==> config.mk <==
export PLATFORM = ihp-sg13g2
export DESIGN_NAME = debounce_multi
export DESIGN_NICKNAME = d
export VERILOG_FILES = /design/src/rtl/debounce_multi.sv
export SDC_FILE = /design/constraint.sdc
export NUM_CORES = 1
export LEC_CHECK = 0
export ABC_AREA = 1
export BUFFER_PORTS_ARGS = -buffer_cell sg13g2_buf_2
export CAP_MARGIN = 20
export CORE_MARGIN = 24
export CORE_UTILIZATION = 45
export CTS_BUF_LIST = sg13g2_buf_8
export DETAILED_ROUTE_END_ITERATION = 7
export PLACE_DENSITY_LB_ADDON = 0.25
export SLEW_MARGIN = 20
export SYNTH_ARGS = -nofsm -noshare
export SYNTH_HDL_FRONTEND = slang
export SYNTH_SLANG_ARGS = --single-unit
==> constraint.sdc <==
create_clock -name sample_clk -period 0.8 [get_ports sample_clk]
set_input_delay 0.16 -clock sample_clk [delete_from_list [all_inputs] [get_ports sample_clk]]
set_output_delay 0.16 -clock sample_clk [all_outputs]
set_load 0.01 [all_outputs]
==> src/rtl/debounce_multi.sv <==
`default_nettype none
// ============================================================================
//  Module      : debounce_multi
//  Description : Multi-channel counter-based debouncer. Each channel passes
//                its raw input through a 2-FF synchroniser and then filters
//                it in both directions: d_out only takes a new level after
//                the synchronised input has differed from d_out for
//                STABLE_COUNT consecutive qualified samples. Shorter glitches
//                are rejected and their partial count is discarded.
//
//  Ports       : sample_clk  in   1     single clock, rising edge
//                rst         in   1     synchronous, active-high reset
//                sample_en   in   1     sample qualifier, state advances when high
//                d_in        in   N_CH  raw asynchronous inputs
//                d_out       out  N_CH  debounced levels
//                rise        out  N_CH  1-cycle pulse when d_out goes 0->1
//                fall        out  N_CH  1-cycle pulse when d_out goes 1->0
//
//  Parameters  : N_CH          number of independent channels (>=1)
//                STABLE_COUNT  consecutive differing samples to change d_out (>=1)
//                INIT_LEVEL    reset level of synchroniser and d_out (0/1)
//
//  Build option: DEBOUNCE_EDGE_EN - when defined, rise/fall pulses are built.
//                When undefined, rise/fall are tied to 0 and d_out behaviour
//                is unchanged.
//
//  Revision    : 1.0  initial release
// ============================================================================
module debounce_multi #(
  parameter int N_CH         = 4,
  parameter int STABLE_COUNT = 4,
  parameter bit INIT_LEVEL   = 1'b0
) (
  input  logic            sample_clk,
  input  logic            rst,
  input  logic            sample_en,
  input  logic [N_CH-1:0] d_in,
  output logic [N_CH-1:0] d_out,
  output logic [N_CH-1:0] rise,
  output logic [N_CH-1:0] fall
);

  localparam int CNT_W = $clog2(STABLE_COUNT + 1);
  // Terminal count: reaching it while still differing commits the new level.
  localparam logic [CNT_W-1:0] CNT_LAST = CNT_W'(STABLE_COUNT - 1);

  for (genvar i = 0; i < N_CH; i++) begin : g_ch
    logic             sync0;
    logic             sync1;
    logic             out_q;
    logic [CNT_W-1:0] cnt;
    logic             differs;
    logic             at_last;

    // Comparison uses the registered synchroniser output, never sync0,
    // so metastability on sync0 cannot reach the counter.
    assign differs = (sync1 != out_q);
    assign at_last = (cnt == CNT_LAST);

    always_ff @(posedge sample_clk) begin
      if (rst) begin
        sync0 <= INIT_LEVEL;
        sync1 <= INIT_LEVEL;
        out_q <= INIT_LEVEL;
        cnt   <= '0;
      end else if (sample_en) begin
        sync0 <= d_in[i];
        sync1 <= sync0;
        if (!differs) begin
          // Any matching sample breaks the run.
          cnt <= '0;
        end else if (at_last) begin
          out_q <= sync1;
          cnt   <= '0;
        end else begin
          cnt <= cnt + CNT_W'(1);
        end
      end
    end

    assign d_out[i] = out_q;

`ifdef DEBOUNCE_EDGE_EN
    logic commit;
    logic rise_q;
    logic fall_q;

    // Same condition that updates out_q, so the pulse lines up with the
    // cycle in which d_out changes. Unqualified cycles clear the pulse.
    assign commit = sample_en & differs & at_last;

    always_ff @(posedge sample_clk) begin
      if (rst) begin
        rise_q <= 1'b0;
        fall_q <= 1'b0;
      end else begin
        rise_q <= commit &  sync1;
        fall_q <= commit & ~sync1;
      end
    end

    assign rise[i] = rise_q;
    assign fall[i] = fall_q;
`endif
  end

`ifndef DEBOUNCE_EDGE_EN
  assign rise = '0;
  assign fall = '0;
`endif

endmodule
`default_nettype wire

== Word level (Yosys, flattened, before mapping) ==
Index checks and enable logic that the tools add are counted.

* Add/subtract/negate cells: 4
* Reduce and logical (&&, ||, !) cells: 4
* Eq/ne operators: 8
* Mux-type cells: 8

{| class="wikitable"
|+ Operator list
! operator !! number
|-
| 2-to-1 mux 3 bit || 8
|-
| adder 3 x 1 -> 3 bit, second input constant || 4
|-
| == test 3 x 2 -> 1 bit, second input constant || 4
|-
| AND reduction 3 bit || 4
|-
| != test 1 bit || 4
|}

* Output and inout port bits: 12
* Word-level logic and storage cells: 40
* Flip-flop bits (word level): 24
* Input port bits: 7

== Logic depth before layout (Yosys ltp) ==
Gate-level depths: netlist of the first run.

* Depth after elaboration: 3
* Mapped depth: 6
* Depth with buffers taken out: 6

== Least setup slack after synthesis of the first run ==
OpenSTA, ideal clock, no wires.

* Kind: input port to flip-flop
* From: input sample_en
* To: register g_ch[2].out_q
* Data required time: 0.681 ns
* Data arrival time: 0.456 ns
* Setup slack: 0.225 ns
* Path buffers: 1
* Stages: 6
* Library setup time: 0.119 ns
* Cell sequence: buf_16 > nand2_2 > inv_2 > nand2_2 > nand2_2 > nor2b_2

* Cells in the longest elaborated chain, start to end: 1

{| class="wikitable"
|+ RTL lines
! what !! RTL line !! RTL
|-
| start, declared || 36 || <nowiki>input logic sample_en,</nowiki>
|-
| AND reduction 3 bit (no line) || n/a ||
|-
| end signal, assigned || 73 || <nowiki>out_q <= sync1;</nowiki>
|-
| end, declared || 50 || <nowiki>logic out_q;</nowiki>
|}

Every way passes these cells.
A chain may end at the register's enable or synchronous reset.

== Worst setup path after layout of the first run ==
* From: register g_ch[0].out_q
* To: register g_ch[0].cnt[2]

* Cells in the longest elaborated chain, start to end: 2

{| class="wikitable"
|+ RTL lines
! what !! RTL line !! RTL
|-
| start, declared || 50 ||
|-
| start signal, assigned || 73 ||
|-
| != test 1 bit || 57 || <nowiki>assign differs = (sync1 != out_q);</nowiki>
|-
| 2-to-1 mux 3 bit || 69 || <nowiki>if (!differs) begin</nowiki>
|-
| end signal, assigned || 76 || <nowiki>cnt <= cnt + CNT_W'(1);</nowiki>
|-
| end, declared || 51 || <nowiki>logic [CNT_W-1:0] cnt;</nowiki>
|}

Every way passes these cells.

==> results.md, run 1 <==
Placement:
- The worst setup slack after placement is 0.04732 ns.
- The wire-length estimate of the detail-placed layout is 2.757 mm.
- The count of buffers added on input and output ports is 10.
- At the end of routability-driven placement, the weighted congestion stood at 0.4793.

Logic synthesis:
- After synthesis the cells add up to approximately 2400 sq um.
- Counting distinct cell types in the post-synthesis netlist gives 16.
- The combinational family with the most area after synthesis is simple AND/OR/NAND/NOR gates.
- Multiplexer cells account for 0% of the synthesized area.
- Among all flip-flop cells after synthesis, the most frequent one is sg13g2_dfrbpq_1.
- In this run the biggest area consumer among cell types represents 48.91% of the synthesized area.
- The number of warnings issued by yosys is 1.
- The library cell with the largest summed area after synthesis is sg13g2_dfrbpq_1.
- The number of cells produced by synthesis is 173.
- For this run, the register share of the synthesized area comes to between 40% and 50%.
- The synthesized netlist devotes 10.57% of its cell area to compound gates.
- sg13g2_nand2_1 is the most common cell in the netlist.
- The xor/xnor cell area share of the yosys netlist is 0%.
- By count the netlist is led by 40 x sg13g2_nand2_1, 24 x sg13g2_dfrbpq_1, 24 x sg13g2_inv_1, 20 x sg13g2_a21oi_1.
- The register bit count reported by yosys is 24.
- After Yosys synthesis, and, or, nand and nor cells account for 25.06% of the synthesized area.
- By area the synthesized netlist is led by sg13g2_dfrbpq_1 49%, sg13g2_nand2_1 12%, sg13g2_a21oi_1 7.5%.
- After synthesis, the mean cell area works out to 13.90 sq um.

Clock tree:
- Hold repair after CTS inserted 0 buffers.
- Counting along the longest clock path gives a buffer depth of 2.
- The number of clock buffers added by TritonCTS is 5.
- The clock net sink count is 24.
- The post-CTS clock slew at the launch and capture registers of the worst setup and hold paths is 0.03 ns.
- Post-CTS timing repair inserted 0 buffers for setup.
- TritonCTS built the clock tree.
- The clock tree synthesis step divided the H-tree into 2 levels.
- The later pin in the worst-skew pair is clocked with a latency of 0.14 ns.
- Once the clock tree was built, the resizer swapped 0 gates to a different size.
- The buffer type at the clock tree root is sg13g2_buf_8.

Critical path:
- For this design, the slowest cell found on the critical path is sg13g2_dfrbpq_1.
- The critical path class is reg -> reg.
- The required time of the critical path is 0.82 ns.
- The nature of the critical path endpoint is a flop.
- The critical path data arrival time is 0.66 ns.
- The delay of the slowest cell on the worst path is 0.20 ns.
- Together, buffers and inverters on the worst path number 1.
- The top cell family by delay on the critical path is flip-flops.
- The signal on the critical path passes through inv_1, nand2_1, nand3_1, a21oi_1.
- The critical path launch point type is a flop.
- Of all nets on the critical path, the largest fanout is 3.

Pwr:
- The worst-case IR drop observed on VDD is about 5.3 mV.
- The power density over the cells is around 930 nW/um^2.
- In this run the static leakage power is 150.1 nW.

STA:
- At the pin with the least slew margin, the transition time is 0.1176 ns.
- Setup violations remaining at the end of the flow were counted as 0.
- Setup repair after global routing left no endpoint under its margin.
- Headroom to the max-slew limit came out at between 90% and 100%.
- The final worst setup slack is 0.1513 ns.
- Between clock sinks in the finished design, the worst skew comes to 0.0004172 ns.
- The number of max-fanout violations in the final report is 0.
- The final-report max-slew violation count came to 0.
- The clock period could shrink to 0.6487 ns.
- For this run, the top clock speed supported by timing is 1542 MHz.
- The final critical path takes up 81.09% of the cycle.
- The hold violation count in the final report was 0.
- The final setup TNS is 0 ns.

Detailed routing:
- The via count is 1009.
- After detailed routing, the total wire length is roughly 3.5 mm.
- The post-route DRC violation count is 0.
- The DRC marker count from the first detailed-route iteration is 39.
- The detailed-route vias per instance is 4.828.
- The number of nets with antenna violations after routing is 0.
- The average wire per cell in the routed design is between 15 and 20 microns.
- The pre-antenna-repair detailed-routing pass consisted of 4 iterations.

Final layout:
- The layout has approximately 290 filler cells.
- The fraction of layout cells with a size suffix above 1 is roughly a fifth.
- 0 antenna diodes ended up in the layout.
- The area taken by multi-input logic gates is 856.4 sq um.
- Registers take 1176 sq um.
- The area growth from synthesis to layout is 15.55%.
- In the final design database the tool counted about 220 nets.

Floorplanning:
- The die is 121.1 microns tall.
- The overall die width is about 120 microns.
- The area of the die is 14660 sq um.
- The core box area is slightly below 5000 sq um.
- During tapcell insertion the tool placed 0 well taps.
- In this run the count of I/O pins placed on the die edge is 19.
- Row generation in the floorplan step produced 18 rows.
- The initial standard-cell utilization of the core is 48.43%.

Flow run:
- Max-cap violations in this run came to 0.

Outcome:
- The run finished with clean final reports.

Global route:
- The via count of the first global-routing pass came to approximately 1000.
- Entering global routing, the biggest net connects 9 pins.
- The overall overflow remaining after global route is 0.
- Global routing consumed, over all layers together, 3.855% of the routing resources.
- The number of antenna violations at the first check in global routing is 0.
- The global-route wire length before repair is 6.048 mm.

Hold path:
- In this run the worst hold path is classified as in -> reg.
==> kinds of logic (layout without fill, tap and decap cells) <==
| logic type | Yosys count | in the layout |
|---|---|---|
| other cells | 2 | 32 |
| flops | 24 | 24 |
| buf+inv | 47 | 53 |
| simple gates | 72 | 72 |
| compound gates | 28 | 28 |
==> final cells by class <==
class	count	area share, %
Timing Repair Buffer	18	7.969
Clock buffer	5	4.246
Inverter	30	6.270
Tie cell	32	8.361
Multi-Input combinational cell	100	30.83
Sequential cell	24	42.33
==> through the flow <==
stage          std cells  area, sq um  hold slack (ns)  utilization, %  power [W]
2_1_floorplan        203         2622           0.2636               -   0.001814
3_3_place_gp         204         2660           0.2800           53.58   0.001844
3_5_place_dp         204         2660           0.2783           53.58   0.001847
4_1_cts              209         2778           0.1772           55.96   0.002606
5_1_grt              209         2778           0.1845           55.96   0.002680
6_report             209         2778           0.1843           55.96   0.002585
==> power by group <==
group / internal (W) / switching, W / total (W)
logic: 0.0000563 / 0.0000944 / 0.000151
registers: 0.00167 / 0.0000151 / 0.00169
clock network: 0.000461 / 0.000287 / 0.000747
total: 0.00219 / 0.000396 / 0.00259
==> layer usage <==
metal / global-route usage [%] / vias up / routed length, microns / share of wire, %
Metal4: 0 / 0 / 90 / 2.6
Metal2: 10.01 / 418 / 1801 / 52
Metal1: - / 576 / - / -
Metal5: 0 / - / 0 / 0
Metal3: 5.900 / 15 / 1567 / 45
==> layout by cell type, fill, tap and decap left out, drive strengths merged <==
master / n
tielo: 8
nand2: 52
o21ai: 8
tiehi: 24
a21oi: 20
inv: 30
nor2b: 4
nand3: 8
dfrbpq: 24
nor2: 8
buf: 23
==> path summary, 6_finish.rpt <==
path	cells past startpoint	slack (ns)	endpoint	startpoint
worst max-delay path	4	0.15	g_ch[0].cnt[2]	g_ch[0].out_q
worst min-delay path	3	0.18	g_ch[1].sync0	d_in[1]
worst max register to register	4	0.15	g_ch[0].cnt[2]	g_ch[0].out_q
worst min register to register	2	0.29	g_ch[2].cnt[2]	g_ch[2].cnt[2]
==> sequential cells by signal, indices dropped and copies added, names as in the netlist <==
register and flops:
g_ch.sync1 4, g_ch.sync0 4, g_ch.out_q 4, g_ch.cnt 12
==> tightest hold or removal path, cell delays in order <==
cell and delay [ns]:
sg13g2_buf_2 0.06, sg13g2_inv_1 0.03, sg13g2_a21oi_1 0.05
Note: power is estimated with default switching activity, not from simulation.
==> inputs of run 2 (changes only) <==
Settings changed: ABC_AREA 1 to 0.
==> results.md, run 2 <==
Global route:
- The total routing resource utilization after global routing is 3.623% (was 3.855%).
- The number of antenna violations at the first check in global routing is 0 (unchanged).
- The via count of the first global-routing pass is 931 (was 1045).
- The maximum number of pins on one net before global-route repair is 9 (unchanged).
- The global-route wire length before repair came to 5.508 mm (was 6.048 mm).
- The overall overflow remaining after global route is 0 (unchanged).

Critical path:
- The peak fanout along the critical path came to 4 (was 3).
- The critical path launch point type is a flop (unchanged).
- The required time of the critical path was 0.81 ns (was 0.82 ns).
- The critical path data arrival time is 0.78 ns (was 0.66 ns).
- The critical path class is reg -> reg (unchanged).
- The nature of the critical path endpoint is a flop (unchanged).

Final layout:
- Commonest cells after routing, fill and taps aside: 24 x sg13g2_tiehi, 20 x sg13g2_dfrbpq_1, 18 x sg13g2_a21oi_1 (was 40 x sg13g2_nand2_1, 24 x sg13g2_inv_1, 24 x sg13g2_dfrbpq_1, 24 x sg13g2_tiehi, 20 x sg13g2_a21oi_1).
- The filler cell count is 242 (was 287).
- The number of antenna cells inserted is 0 (unchanged).
- The fraction of layout cells with a size suffix above 1 is 15.38% (was 20.10%).
- The commonest non-fill, non-tap cell in the layout is sg13g2_tiehi (was sg13g2_nand2_1).
- The area growth from synthesis to layout is 21.54% (was 15.55%).
- The number of flip-flops under the largest register name was 12 (unchanged).
- The register bank with the most flops was g_ch.cnt (unchanged).
- The final net count is 191 (was 218).

Floorplanning:
- The placement row count is 17 (was 18).
- The core box area is 4442 sq um (was 4964 sq um).
- The vertical die dimension is 117.5 microns (was 121.1 microns).
- The total I/O pin count is 19 (unchanged).
- The initial standard-cell utilization of the core came to 48.94% (was 48.43%).
- The count of inserted tapcells was 0 (unchanged).
- The overall die width is 117.5 microns (was 121.1 microns).
- The area of the die is 13810 sq um (was 14660 sq um).

Logic synthesis:
- The cell with the most instances after synthesis is sg13g2_dfrbpq_1 (was sg13g2_nand2_1).
- The number of unique standard cell types used by synthesis is 25 (was 16).
- The xor/xnor cell area share of the yosys netlist is 2.671% (was 0%).
- The post-synthesis average cell area is 16.10 sq um (was 13.90 sq um).
- Leading post-synthesis cells by instance count: 24 x sg13g2_dfrbpq_1, 18 x sg13g2_a21oi_1, 16 x sg13g2_nand2_1, 14 x sg13g2_buf_1, 12 x sg13g2_nor2b_1 (was 40 x sg13g2_nand2_1, 24 x sg13g2_dfrbpq_1, 24 x sg13g2_inv_1, 20 x sg13g2_a21oi_1).
- The simple-gate portion of the synthesized area is 19.62% (was 25.06%).
- The mux share of post-synthesis cell area was 0% (unchanged).
- The cell area after synthesis came to 2174 sq um (was 2404 sq um).
- Dominant cells by area after synthesis: sg13g2_dfrbpq_1 54%, sg13g2_a21oi_1 7.5%, sg13g2_nand2_1 5.3% (was sg13g2_dfrbpq_1 49%, sg13g2_nand2_1 12%, sg13g2_a21oi_1 7.5%).
- The number of warnings issued by yosys is 1 (unchanged).
- The combinational family with the most area after synthesis is simple AND/OR/NAND/NOR gates (unchanged).
- The register bit count reported by yosys is 24 (unchanged).
- The share of the synthesized area in the top cell type is 54.09% (was 48.91%).
- The synthesized-area fraction occupied by ao, oa, aoi and oai cells was 13.18% (was 10.57%).
- The library cell with the largest summed area after synthesis is sg13g2_dfrbpq_1 (unchanged).
- The leading register cell type out of synthesis is sg13g2_dfrbpq_1 (unchanged).
- The fraction of the yosys area taken by sequential cells is 54.09% (was 48.91%).
- The number of cells produced by synthesis was 135 (was 173).

Detailed routing:
- The post-route DRC violation count is 0 (unchanged).
- The number of search-and-repair iterations in the first detailed-routing pass is 4 (unchanged).
- The average wire per cell in the routed design is 18.79 microns (was 16.55 microns).
- The aggregate routed wire length is 3.420 mm (was 3.459 mm).
- The number of nets with antenna violations after routing came to 0 (unchanged).
- The detailed-route vias per instance is 4.973 (was 4.828).
- The via count is 905 (was 1009).
- The DRC marker count from the first detailed-route iteration is 28 (was 39).

Clock tree:
- The buffer type at the clock tree root is sg13g2_buf_8 (unchanged).
- The total of hold buffers inserted after clock tree synthesis is 0 (unchanged).
- The number of buffers inserted during clock tree synthesis was 5 (unchanged).
- The source-to-sink clock delay at the later pin of the worst-skew pair is 0.14 ns (about the same).
- The clock net sink count is 24 (unchanged).
- The number of levels the H-tree was split into was 2 (unchanged).
- The clock tree from TritonCTS is done (unchanged).
- The largest buffer count on any clock path was 2 (unchanged).
- The post-CTS clock slew at the launch and capture registers of the worst setup and hold paths is 0.03 ns (about the same).

Placement:
- The count of port buffers added during placement is 10 (unchanged).
- The final RePlAce weighted congestion is 0.5470 (was 0.4793).
- The detailed placement HPWL was 2.719 mm (was 2.757 mm).

STA:
- The setup skew after layout is 0.001867 ns (was 0.0004172 ns).
- The number of failing setup endpoints in the final timing report is 0 (unchanged).
- The portion of the clock cycle consumed by the worst path in the final layout is 96.01% (was 81.09%).
- The maximum achievable frequency is 1302 MHz (was 1542 MHz).
- The time the worst path needs with I/O delays and setup is 0.7681 ns (was 0.6487 ns).
- The slew at the pin with the worst max-slew slack is 0.1457 ns (was 0.1176 ns).
- The worst hold slack after final layout is 0.1947 ns (was 0.1843 ns).
- The number of max-fanout violations in the final report is 0 (unchanged).
- The hold violation count in the final report came to 0 (unchanged).
- The worst-case headroom to the max-slew limit was 94.19% (was 95.31%).
- RSZ-0062 raised after global routing: yes (was no).
- The final-report max-slew violation count is 0 (unchanged).

Pwr:
- The peak supply drop is 17.56 mV (was 5.335 mV).
- The leakage power is 125.7 nW (was 150.1 nW).
- The power density over the cells is 953.9 nW/um^2 (was 930.6 nW/um^2).
- The total power draw is 0.002520 W (was 0.002585 W).

Flow run:
- The number of maximum-capacitance violations is 0 (unchanged).

Outcome:
- Outcome: finished clean (unchanged).

Hold path:
- The kind of path behind the tightest hold check is in -> reg (unchanged).
[run 2: cell count changes in the layout (fill, tap and decap cells not counted), moves of 4 or more]
cell             delta
sg13g2_buf_2        +4
sg13g2_dfrbpq_2     +4
sg13g2_dfrbpq_1     -4
sg13g2_nor2_1       -4
sg13g2_nand2_2     -12
sg13g2_inv_2        -5
sg13g2_inv_1       -17
sg13g2_buf_1       +10
sg13g2_nand2_1     -24
sg13g2_nor2b_1     +12
sg13g2_nor2b_2      -4
sg13g2_nand3_1      -4
[run 2: cells by family after synthesis]
family                 count (synthesis)
XOR/XNOR                               4
flip-flops                            24
AND/OR/NAND/NOR                       49
AO/OA/AOI/OAI                         30
buffers and inverters                 26
other                                  2
[run 2: area by class of cell]
type / instances / area (sq um) / share of cell area [%]
clock buffers: 5 / 117.9 / 4.464
inverters: 8 / 45.36 / 1.717
multi-input cells: 83 / 771.1 / 29.19
flip-flops and latches: 24 / 1183 / 44.78
tie cells: 32 / 232.2 / 8.791
repair buffers: 30 / 292.1 / 11.06
[run 2: per-layer routing]
layer / GRT usage, % / wire, microns / share of wire, % / vias up
Metal1: - / - / - / 518
Metal2: 9.158 / 1869 / 55 / 379
Metal3: 5.728 / 1517 / 44 / 8
Metal4: 0 / 32 / 0.94 / 0
Metal5: 0 / 0 / 0 / -
[run 2: worst paths after layout]
kind         slack [ns]  depth (start not counted)             end      startpoint
max                0.03                          4  g_ch[1].cnt[1]   g_ch[1].sync1
min                0.19                          3   g_ch[1].sync0         d_in[1]
max reg2reg        0.03                          4  g_ch[1].cnt[1]   g_ch[1].sync1
min reg2reg        0.27                          1  g_ch[0].cnt[2]  g_ch[0].cnt[2]
[run 2: power breakdown]
| group | internal (W) | switching [W] |
|---|---|---|
| clock network | 0.000460 | 0.000280 |
| registers | 0.00165 | 0.00000830 |
| logic | 0.0000508 | 0.0000704 |
[run 2: what timing repair did]
item | CTS | global route
gates resized for setup | 0 | 4
endpoints found under the setup margin | 2 | 5
pin swaps | 2 | 6
setup buffers | 3 | 5
[run 2: metrics by stage]
stage | area [sq um] | utilization (%) | TNS, ns | setup slack [ns] | instances
floorplan | 2391 | - | 0 | 0.1163 | 165
finish | 2642 | 59.48 | 0 | 0.03191 | 182
CTS | 2598 | 58.50 | 0 | 0.02715 | 177
detailed placement | 2455 | 55.27 | -0.01203 | -0.009056 | 169
global placement | 2455 | 55.27 | 0 | 0.01961 | 169
global route | 2642 | 59.48 | -0.01947 | -0.01171 | 182
[run 2: critical path, stage by stage (launching register included)]
cell and delay [ns]:
sg13g2_dfrbpq_1 0.20, sg13g2_xor2_1 0.17, sg13g2_buf_1 0.11, sg13g2_a22oi_1 0.07, sg13g2_a21oi_1 0.09
==> inputs of run 3 (changes only) <==
Settings changed: CTS_CLUSTER_DIAMETER from default to 50.
Clock period 0.8 ns to 1 ns, I/O delays scaled along.
==> results.md, run 3 (synthesis results as in run 2) <==
Outcome:
- Outcome: finished clean (unchanged).

Clock tree:
- The post-cts repair resize count is 0 (unchanged).
- The buffer type at the clock tree root was sg13g2_buf_8 (unchanged).
- The source-to-sink clock delay at the later pin of the worst-skew pair is 0.14 ns (about the same).
- The largest buffer count on any clock path came to 2 (unchanged).
- The post-CTS clock slew at the launch and capture registers of the worst setup and hold paths is 0.03 ns (about the same).
- The number of buffers inserted by post-CTS setup repair is 0 (was 3).
- The total of hold buffers inserted after clock tree synthesis came to 0 (unchanged).
- The number of buffers inserted during clock tree synthesis is 5 (unchanged).
- The clock net sink count was 24 (unchanged).
- The number of levels the H-tree was split into is 2 (unchanged).
- The clock tree from TritonCTS was done (unchanged).

Pwr:
- The total power draw is 0.002005 W (was 0.002520 W).
- The leakage power came to 129.4 nW (was 125.7 nW).
- The peak supply drop is 4.105 mV (was 17.56 mV).
- The power density over the cells was 796.2 nW/um^2 (was 953.9 nW/um^2).

Critical path:
- The cell type of the slowest stage on the worst timing path is sg13g2_dfrbpq_1 (unchanged).
- The required time of the critical path is 1.01 ns (was 0.81 ns).
- The top cell family by delay on the critical path is flip-flops (unchanged).
- The delay of the slowest cell on the worst path is 0.20 ns (about the same).
- Ordered cell list for the critical path: xor2_1, nand4_1, a21oi_1 (was xor2_1, buf_1, a22oi_1, a21oi_1).
- The sum of buffers and inverters on the critical path is 0 (was 1).
- The critical path data arrival time is 0.78 ns (about the same).
- The peak fanout along the critical path is 4 (unchanged).
- The critical path class is reg -> reg (unchanged).
- The critical path launch point type was a flop (unchanged).
- The nature of the critical path endpoint is a flop (unchanged).

Floorplanning:
- The total I/O pin count was 19 (unchanged).
- The area of the die is 13810 sq um (unchanged).
- The count of inserted tapcells is 0 (unchanged).
- The initial standard-cell utilization of the core came to 48.94% (unchanged).
- The placement row count is 17 (unchanged).
- The vertical die dimension was 117.5 microns (unchanged).
- The core box area is 4442 sq um (unchanged).
- The overall die width is 117.5 microns (unchanged).

Global route:
- The maximum number of pins on one net before global-route repair came to 9 (unchanged).
- The overall overflow remaining after global route is 0 (unchanged).
- The total routing resource utilization after global routing was 3.454% (was 3.623%).
- The number of antenna violations at the first check in global routing was 0 (unchanged).
- The via count of the first global-routing pass came to 902 (was 931).
- The global-route wire length before repair is 5.133 mm (was 5.508 mm).

Detailed routing:
- The detailed-route vias per instance is 5.136 (was 4.973).
- The average wire per cell in the routed design is 18.64 microns (was 18.79 microns).
- The aggregate routed wire length is 3.150 mm (was 3.420 mm).
- The DRC marker count from the first detailed-route iteration is 54 (was 28).
- The number of search-and-repair iterations in the first detailed-routing pass is 4 (unchanged).
- The via count is 868 (was 905).
- The number of nets with antenna violations after routing was 0 (unchanged).
- The post-route DRC violation count is 0 (unchanged).

STA:
- The number of max-fanout violations in the final report is 0 (unchanged).
- The slew at the pin with the worst max-slew slack is 0.1769 ns (was 0.1457 ns).
- The setup skew after layout is 0.001600 ns (was 0.001867 ns).
- The number of failing setup endpoints in the final timing report was 0 (unchanged).
- RSZ-0062 raised after global routing: no (was yes).
- The final setup TNS was 0 ns (unchanged).
- The worst-case headroom to the max-slew limit is 92.94% (was 94.19%).
- The time the worst path needs with I/O delays and setup was 0.7723 ns (was 0.7681 ns).
- The maximum achievable frequency was 1295 MHz (was 1302 MHz).
- The final-report max-slew violation count is 0 (unchanged).
- The portion of the clock cycle consumed by the worst path in the final layout is 77.23% (was 96.01%).
- The hold violation count in the final report is 0 (unchanged).

Final layout:
- The sequential standard cell area came to 1176 sq um (was 1183 sq um).
- The filler cell count is 249 (was 242).
- The number of flip-flops under the largest register name is 12 (unchanged).
- The area taken by multi-input logic gates was 771.1 sq um (unchanged).
- The area growth from synthesis to layout is 15.86% (was 21.54%).
- The fraction of layout cells with a size suffix above 1 is 11.83% (was 15.38%).
- The end-of-flow core utilization is 56.70% (was 59.48%).
- The number of antenna cells inserted came to 0 (unchanged).
- The number of cells in the finished layout apart from fillers was 169 (was 182).
- The register bank with the most flops is g_ch.cnt (unchanged).
- The final net count is 178 (was 191).
- Commonest cells after routing, fill and taps aside: 24 x sg13g2_dfrbpq_1, 24 x sg13g2_tiehi, 18 x sg13g2_a21oi_1 (was 24 x sg13g2_tiehi, 20 x sg13g2_dfrbpq_1, 18 x sg13g2_a21oi_1).

Placement:
- The number of placed instances with taps included was 164 (was 169).
- The count of port buffers added during placement came to 10 (unchanged).
- The detailed placement HPWL is 2.527 mm (was 2.719 mm).
- The final RePlAce weighted congestion is 0.5472 (was 0.5470).

Flow run:
- The number of maximum-capacitance violations is 0 (unchanged).

Hold path:
- The kind of path behind the tightest hold check is in -> reg (unchanged).
==> run 3: cell count changes in the layout (fill, tap and decap cells not counted), sizes merged <==
cell / delta
buf: -13
==> run 3: routing by layer <==
metal / GRT usage [%] / routed length (microns)
Metal5: 0 / 0
Metal4: 0 / 15
Metal3: 5.805 / 1426
Metal2: 8.283 / 1708
==> run 3: per-stage QoR <==
step	setup WS (ns)	area, sq um	hold WS [ns]
3_3_place_gp	0.1379	2400	0.2668
6_report	0.2277	2518	0.2164
2_1_floorplan	0.2763	2391	0.2545
5_1_grt	0.1708	2518	0.2184
4_1_cts	0.2244	2518	0.2125
3_5_place_dp	0.09820	2400	0.2718
==> run 3: power breakdown <==
part / switching, W / internal [W] / total, W
clock: 0.000227 / 0.000368 / 0.000595
combinational: 0.0000533 / 0.0000316 / 0.0000849
sequential: 0.00000631 / 0.00132 / 0.00132
total: 0.000287 / 0.00172 / 0.00201
==> run 3: final cells by class <==
class	instances	share of cell area (%)
clock buffer	5	4.683
inverter	8	1.801
multi-input combinational	83	30.62
sequential	24	46.69
tie	32	9.222
timing repair buffer	17	6.988
==> run 3: path summary, 6_finish.rpt <==
check | from | end | slack [ns] | cells past startpoint
hold reg to reg | g_ch[0].cnt[2] | g_ch[0].cnt[2] | 0.28 | 1
hold / removal | rst | g_ch[2].out_q | 0.22 | 2
setup / recovery | g_ch[1].out_q | g_ch[1].cnt[1] | 0.23 | 3
setup reg to reg | g_ch[1].out_q | g_ch[1].cnt[1] | 0.23 | 3
